**config.mk**
```make
export PLATFORM = asap7
export DESIGN_NAME = fft_stage_tm
export DESIGN_NICKNAME = d
export VERILOG_FILES = /design/src/rtl/fft_stage_tm_pkg.sv /design/src/rtl/fft_stage_tm_bf_core.sv /design/src/rtl/fft_stage_tm.sv
export SDC_FILE = /design/constraint.sdc
export NUM_CORES = 2
export LEC_CHECK = 0
export BUFFER_PORTS_ARGS = -buffer_cell BUFx2_ASAP7_75t_R
export CAP_MARGIN = 40
export CORE_ASPECT_RATIO = 0.6
export CORE_MARGIN = 2
export CORE_UTILIZATION = 40
export CORNER = WC
export CTS_CLUSTER_SIZE = 30
export DETAILED_ROUTE_END_ITERATION = 7
export GPL_TIMING_DRIVEN = 1
export SETUP_SLACK_MARGIN = 50.0
export SYNTH_ARGS = -nofsm -noshare
export SYNTH_HDL_FRONTEND = slang
export SYNTH_SLANG_ARGS = --single-unit
```
**constraint.sdc**
```tcl
# times in ps, capacitances in fF
create_clock -name clk -period 7590 [get_ports clk]
set_clock_uncertainty 15 [all_clocks]
set_input_delay 1518 -clock clk [delete_from_list [all_inputs] [get_ports clk]]
set_output_delay 1518 -clock clk [all_outputs]
set_load 2 [all_outputs]
```
**src/rtl/fft_stage_tm_pkg.sv**
```systemverilog
// Shared types and helpers for the time-multiplexed radix-2 FFT stage.
package fft_stage_tm_pkg;

    typedef enum logic [1:0] {
        ST_IDLE,
        ST_ISSUE,
        ST_DRAIN,
        ST_DONE
    } state_t;

    // Counter width that stays at least one bit for degenerate counts.
    function automatic int unsigned cnt_w(input int unsigned n);
        return (n > 1) ? $clog2(n) : 1;
    endfunction

endpackage

```
**src/rtl/fft_stage_tm_bf_core.sv**
```systemverilog
// One pipelined radix-2 butterfly (3-multiplier twiddle product) with
// per-result scaling or saturation; valid, pair index and data travel together.
module fft_stage_tm_bf_core
    import fft_stage_tm_pkg::*;
#(
    parameter int unsigned DW     = 8,
    parameter int unsigned TW     = 8,
    parameter int unsigned BF_LAT = 3,
    parameter int unsigned IW     = 3
) (
    input  logic                 clk,
    input  logic                 rst,
    input  logic                 in_valid,
    input  logic [IW-1:0]        in_idx,
    input  logic                 scale_en,
    input  logic signed [DW-1:0] a_re,
    input  logic signed [DW-1:0] a_im,
    input  logic signed [DW-1:0] b_re,
    input  logic signed [DW-1:0] b_im,
    input  logic signed [TW-1:0] c,
    input  logic signed [TW:0]   cps,
    input  logic signed [TW:0]   cms,
    output logic                 out_valid,
    output logic [IW-1:0]        out_idx,
    output logic [2*DW-1:0]      out_d,
    output logic [2*DW-1:0]      out_e,
    output logic                 out_ovf
);
    localparam int unsigned XW = DW + 1;
    localparam int unsigned PW = DW + TW + 2;
    localparam int unsigned RW = IW + 4*DW + 1;

    logic signed [XW-1:0] bdiff, pr, pi, a_re_x, a_im_x;
    logic signed [PW-1:0] z, bi_cps, br_cms;
    logic [DW:0]          fdr, fdi, fer, fei;
    logic [RW-1:0]        res;

    logic [BF_LAT-1:0]         vld;
    logic [BF_LAT-1:0][RW-1:0] dat;

    // {clip flag, result}: floor halving when scaling, otherwise clamp to DW bits.
    function automatic logic [DW:0] fit(input logic signed [XW-1:0] s, input logic sc);
        logic [DW:0] r;
        if (sc)
            r = {1'b0, s[DW:1]};
        else if (s[DW] != s[DW-1])
            r = {1'b1, s[DW], {(DW-1){~s[DW]}}};
        else
            r = {1'b0, s[DW-1:0]};
        return r;
    endfunction

    assign bdiff  = XW'(b_re) - XW'(b_im);
    assign z      = PW'(c) * PW'(bdiff);
    assign bi_cps = PW'(b_im) * PW'(cps);
    assign br_cms = PW'(b_re) * PW'(cms);
    assign pr     = XW'((z + bi_cps) >>> (TW-1));
    assign pi     = XW'((br_cms - z) >>> (TW-1));
    assign a_re_x = XW'(a_re);
    assign a_im_x = XW'(a_im);

    assign fdr = fit(a_re_x + pr, scale_en);
    assign fdi = fit(a_im_x + pi, scale_en);
    assign fer = fit(a_re_x - pr, scale_en);
    assign fei = fit(a_im_x - pi, scale_en);

    assign res = {in_idx, fdr[DW] | fdi[DW] | fer[DW] | fei[DW],
                  fei[DW-1:0], fer[DW-1:0], fdi[DW-1:0], fdr[DW-1:0]};

    // Delay line; synthesis retiming spreads the arithmetic across the stages.
    always_ff @(posedge clk or posedge rst) begin
        if (rst) begin
            vld <= '0;
            dat <= '0;
        end else begin
            vld[0] <= in_valid;
            dat[0] <= res;
            for (int unsigned k = 1; k < BF_LAT; k++) begin
                vld[k] <= vld[k-1];
                dat[k] <= dat[k-1];
            end
        end
    end

    assign out_valid = vld[BF_LAT-1];
    assign out_d     = dat[BF_LAT-1][2*DW-1:0];
    assign out_e     = dat[BF_LAT-1][4*DW-1:2*DW];
    assign out_ovf   = dat[BF_LAT-1][4*DW];
    assign out_idx   = dat[BF_LAT-1][RW-1:4*DW+1];

endmodule

```
**src/rtl/fft_stage_tm.sv**
```systemverilog
// Time-multiplexed radix-2 FFT stage: snapshots a frame, feeds PAR butterfly
// cores one group of pairs per cycle, and writes results back in place.
module fft_stage_tm
    import fft_stage_tm_pkg::*;
#(
    parameter int unsigned N      = 16,
    parameter int unsigned DW     = 8,
    parameter int unsigned TW     = 8,
    parameter int unsigned PAR    = 2,
    parameter int unsigned BF_LAT = 3
) (
    input  logic                    clk,
    input  logic                    rst,
    input  logic                    start_calc,
    input  logic                    scale_en,
    input  logic [N*2*DW-1:0]       input_regs,
    input  logic [N/2*TW-1:0]       c_regs,
    input  logic [N/2*(TW+1)-1:0]   cps_regs,
    input  logic [N/2*(TW+1)-1:0]   cms_regs,
    output logic [N*2*DW-1:0]       output_data,
    output logic                    data_valid,
    output logic                    busy,
    output logic                    overflow
);
    localparam int unsigned H   = N / 2;
    localparam int unsigned G   = H / PAR;
    localparam int unsigned EW  = 2 * DW;
    localparam int unsigned SW  = TW + 1;
    localparam int unsigned GW  = cnt_w(G);
    localparam int unsigned DRW = cnt_w(BF_LAT);
    localparam int unsigned IW  = cnt_w(H);

    state_t         state, state_nx;
    logic [GW-1:0]  grp, grp_nx;
    logic [DRW-1:0] dcnt, dcnt_nx;
    logic           issue, accept;

    logic [N*2*DW-1:0]     snap_in;
    logic [H*TW-1:0]       snap_c;
    logic [H*SW-1:0]       snap_cps, snap_cms;
    logic                  snap_scale;

    logic [PAR-1:0]  bv, bo;
    logic [IW-1:0]   bidx [PAR];
    logic [EW-1:0]   bd [PAR];
    logic [EW-1:0]   be [PAR];

    assign accept = (state == ST_IDLE) && start_calc;

    always_comb begin
        state_nx = state;
        grp_nx   = grp;
        dcnt_nx  = dcnt;
        issue    = 1'b0;
        case (state)
            ST_IDLE: begin
                if (start_calc) begin
                    state_nx = ST_ISSUE;
                    grp_nx   = '0;
                end
            end
            ST_ISSUE: begin
                issue = 1'b1;
                if (grp == GW'(G - 1)) begin
                    state_nx = ST_DRAIN;
                    dcnt_nx  = '0;
                end else begin
                    grp_nx = grp + GW'(1);
                end
            end
            ST_DRAIN: begin
                if (dcnt == DRW'(BF_LAT - 1))
                    state_nx = ST_DONE;
                else
                    dcnt_nx = dcnt + DRW'(1);
            end
            ST_DONE:  state_nx = ST_IDLE;
            default:  state_nx = ST_IDLE;
        endcase
    end

    // busy covers the data_valid cycle, which follows the DONE state.
    always_ff @(posedge clk or posedge rst) begin
        if (rst) begin
            state      <= ST_IDLE;
            grp        <= '0;
            dcnt       <= '0;
            busy       <= 1'b0;
            data_valid <= 1'b0;
        end else begin
            state      <= state_nx;
            grp        <= grp_nx;
            dcnt       <= dcnt_nx;
            busy       <= (state_nx != ST_IDLE) || (state == ST_DONE);
            data_valid <= (state == ST_DONE);
        end
    end

    always_ff @(posedge clk or posedge rst) begin
        if (rst) begin
            snap_in    <= '0;
            snap_c     <= '0;
            snap_cps   <= '0;
            snap_cms   <= '0;
            snap_scale <= 1'b0;
        end else if (accept) begin
            snap_in    <= input_regs;
            snap_c     <= c_regs;
            snap_cps   <= cps_regs;
            snap_cms   <= cms_regs;
            snap_scale <= scale_en;
        end
    end

    for (genvar p = 0; p < PAR; p++) begin : g_core
        logic [IW-1:0] pidx;
        assign pidx = IW'(32'(grp) * PAR + 32'(p));

        fft_stage_tm_bf_core #(
            .DW     (DW),
            .TW     (TW),
            .BF_LAT (BF_LAT),
            .IW     (IW)
        ) u_bf (
            .clk       (clk),
            .rst       (rst),
            .in_valid  (issue),
            .in_idx    (pidx),
            .scale_en  (snap_scale),
            .a_re      (snap_in[pidx*EW +: DW]),
            .a_im      (snap_in[pidx*EW + DW +: DW]),
            .b_re      (snap_in[(pidx + H)*EW +: DW]),
            .b_im      (snap_in[(pidx + H)*EW + DW +: DW]),
            .c         (snap_c[pidx*TW +: TW]),
            .cps       (snap_cps[pidx*SW +: SW]),
            .cms       (snap_cms[pidx*SW +: SW]),
            .out_valid (bv[p]),
            .out_idx   (bidx[p]),
            .out_d     (bd[p]),
            .out_e     (be[p]),
            .out_ovf   (bo[p])
        );
    end

    // Write-back demux: D to slot i, E to slot i+N/2; overflow is sticky per frame.
    always_ff @(posedge clk or posedge rst) begin
        if (rst) begin
            output_data <= '0;
            overflow    <= 1'b0;
        end else begin
            if (accept)
                overflow <= 1'b0;
            for (int p = 0; p < PAR; p++) begin
                if (bv[p]) begin
                    output_data[bidx[p]*EW +: EW]       <= bd[p];
                    output_data[(bidx[p] + H)*EW +: EW] <= be[p];
                    if (bo[p])
                        overflow <= 1'b1;
                end
            end
        end
    end

endmodule

```
==> impl_metrics.json <==
{
  "run_status": "completed",
  "slew_headroom_pct": 4.68,
  "postCtsSetupRepairBufs": 0,
  "crit_buf_inv": 13,
  "tns_ps": 0,
  "synth_flop_cell": "DFFASRHQNx1",
  "critPathKind": "reg2reg",
  "max_freq_mhz": 305,
  "maxCapViolations": 0,
  "ys_warn_count": 1,
  "die_width_um": 65.6,
  "worst-r2r-cell-count": 50,
  "hold_viol_final": 0,
  "rrSetupSlack_ps": 4313,
  "fin_nets": 8896,
  "initial_core_util_pct": 40.3,
  "dieArea_um2": 2690,
  "r2r-end": "g_core[0].u_bf.dat[32]",
  "hold_class": "reg2reg",
  "num_antenna_cells": 0,
  "globalplace.congestion": 0.596,
  "clock_path_buffers": 3,
  "critPathArrivalTime_ps": 3384,
  "overflow": 0,
  "clock-sinks": 940,
  "min_from": "g_core[0].u_bf.dat[20]",
  "boundaryPins": 727,
  "required_ps": 7697,
  "wl_per_cell_um": 2.92,
  "root_buffer": "BUFx16f",
  "dp_hpwl_um": 19600,
  "whs_endpoint": "g_core[0].u_bf.dat[56]",
  "drc": 0,
  "drive_gt1_share_pct": 35.7,
  "post_cts.resized_instances": 0,
  "grt_busiest_layer": "M2",
  "start_kind": "flop",
  "cpMostUsedCell": "FAx1",
  "cpPeakStageDelay_ps": 190,
  "insertion_delay_ps": 143,
  "grt_usage_pct": 10.8,
  "setup_viol": 0,
  "ant_nets": 0,
  "synth_cell_types": 46,
  "dp.cells": 8403,
  "r2r-start": "grp[0]",
  "min_path_cells": 1,
  "tightest_slew_ps": 305,
  "synth_area_um2": 912,
  "endpoint_kind": "flop",
  "min_period_over_period_pct": 43.2,
  "use_m4_pct": 5.50,
  "synth_seq_cells": 940,
  "io_buffers": 726,
  "viasPerCell": 7.51,
  "grt_max_degree": 92,
  "vias": 63800,
  "first_pass_iters": 5,
  "drtIter0Drc": 1719,
  "cts_made_buffers": 51,
  "grtUsagem2_pct": 26.8,
  "h-tree-depth": 2,
  "crit_family": "adder cells",
  "core-area_um2": 2260,
  "synth_seq_area_share_pct": 39.1,
  "ctsHoldBuffers": 0,
  "grt_pass1_wl_um": 35800,
  "netlist_instances": 6591,
  "final_cell_count_no_fill": 8496,
  "avgSynthCellArea_um2": 0.138,
  "cp_max_fo": 71,
  "rows": 136,
  "tritoncts": "built",
  "drv_slew": 0,
  "grt_use_m3_pct": 19.0,
  "async_flop_share_pct": 100,
  "grt_pass1_vias": 56100,
  "areaGrowthSynthToFinish_pct": 12.9,
  "finalCriticalPeriod_ps": 3277,
  "routed_wl_um": 24900,
  "rsz0062_at_grt": "false",
  "cts.clk_slew.worst_paths_ps": 24,
  "die_y_um": 41.0,
  "cp_slowest_cell": "FAx1"
}
-- layer usage --
layer	up-vias	wire length (um)
M7	-	0
M6	0	3
M5	4	894
M4	704	3830
M3	4554	10700
M2	36800	9440
M1	21800	-
-- per-stage QoR --
stage / instance area [um^2] / hold WS (ps) / setup slack, ps / util (%)
final: 1030 / 32.2 / 4313 / 45.5
after global routing: 1030 / 35.3 / 4175 / 45.5
after CTS: 1030 / 22.1 / 4344 / 45.5
after detailed placement: 1000 / 52.6 / 4354 / 44.2
after global placement: 1000 / 52.7 / 4353 / 44.2
after floorplan: 953 / 52.2 / 1414 / -
-- registers in the layout, summed over array words and instances, names as in the netlist --
name	count
g_core.u_bf.vld	3
snap_scale	1
grp	2
snap_cps	72
overflow	1
state	2
output_data	256
dcnt	2
g_core.u_bf.out_d	32
busy	1
snap_c	64
snap_in	256
snap_cms	72
g_core.u_bf.out_e	32
g_core.u_bf.out_idx	3
data_valid	1
g_core.u_bf.dat	138
g_core.u_bf.out_ovf	2
-- Yosys cell counts, types with 6 or more instances --
master / number / share of area (%)
DFFASRHQNx1: 940 / 39
OA21x2: 595 / 6.7
FAx1: 382 / 8.6
NAND2x1: 795 / 7.6
OR4x1: 8 / 0.090
AO211x2: 37 / 0.95
OAI22x1: 6 / 0.096
BUFx2: 325 / 2.6
XOR2x2: 86 / 1.5
OR2x2: 168 / 1.6
OAI21x1: 128 / 1.6
BUFx3: 20 / 0.19
AOI211x1: 18 / 0.35
AO32x1: 19 / 0.24
XNOR2x2: 301 / 5.3
INVx1: 1100 / 5.3
AND4x1: 23 / 0.26
MAJx2: 150 / 2.2
AND3x1: 142 / 1.4
AND2x2: 466 / 4.5
AOI22x1: 6 / 0.096
OA211x2: 140 / 1.8
OR3x1: 54 / 0.52
AO21x1: 302 / 2.9
AO221x1: 11 / 0.18
NOR2x1: 134 / 1.3
OA22x2: 11 / 0.18
AOI21x1: 166 / 2.1
AO22x1: 14 / 0.20
-- cells by family (layout without fill, tap and decap cells) --
| group | after synthesis | count (layout) | synth area share [%] |
|---|---|---|---|
| xor+xnor | 388 | 388 | 6.83 |
| flops | 940 | 940 | 39.1 |
| simple gates | 1803 | 1803 | 17.4 |
| fa+ha+maj | 532 | 532 | 10.7 |
| other cells | 1 | 941 | 0.00480 |
| buf+inv | 1459 | 2014 | 8.23 |
| compound gates | 1468 | 1468 | 17.7 |
-- placed cells by master, fill, tap and decap left out, types with 128 or more instances in the layout --
cell	Yosys	routed
OA211x2	140	140
OA21x2	595	595
OAI21x1	128	128
AOI21x1	166	166
NOR2x1	134	134
TIEHIx1	1	941
NAND2x1	795	795
MAJx2	150	150
AND2x2	466	466
FAx1	382	382
DFFASRHQNx1	940	940
OR2x2	168	168
AO21x1	302	302
XNOR2x2	301	301
INVx1	1100	1097
BUFx2	325	776
AND3x1	142	142
-- final cells by class --
type | count | area, um^2
Tap cell | 410 | 12.0
Inverter | 1106 | 48.8
Timing Repair Buffer | 815 | 61.2
Clock buffer | 77 | 26.1
Fill cell | 11400 | 1230
Tie cell | 941 | 41.2
Multi-Input combinational cell | 4191 | 481
Clock inverter | 16 | 3.12
Sequential cell | 940 | 356
-- worst reg2reg max path, delay by kind of cell, from the launching register on --
family	cells	stage delay, ps
XOR/XNOR	5	380
adder cells (fa/ha/maj)	20	1533
flip-flops	1	115
buffers and inverters	13	747
AND/OR/NAND/NOR	6	212
AO/OA/AOI/OAI	6	265
-- worst max-delay path by stage --
stage / start / endpoint / slack (ps) / cells past startpoint
after floorplan: rst / busy / 1414 / 1
final: grp[0] / g_core[0].u_bf.dat[32] / 4313 / 50
after global routing: grp[0] / g_core[0].u_bf.dat[32] / 4175 / 50
after detailed placement: grp[0] / g_core[0].u_bf.dat[32] / 4354 / 50
after global placement: grp[0] / g_core[0].u_bf.dat[32] / 4353 / 50
after CTS: grp[0] / g_core[0].u_bf.dat[32] / 4344 / 50
Power is left out: the tool's default activity adds up to more than one toggle a clock period on the data nets, which glitch-free logic cannot reach.
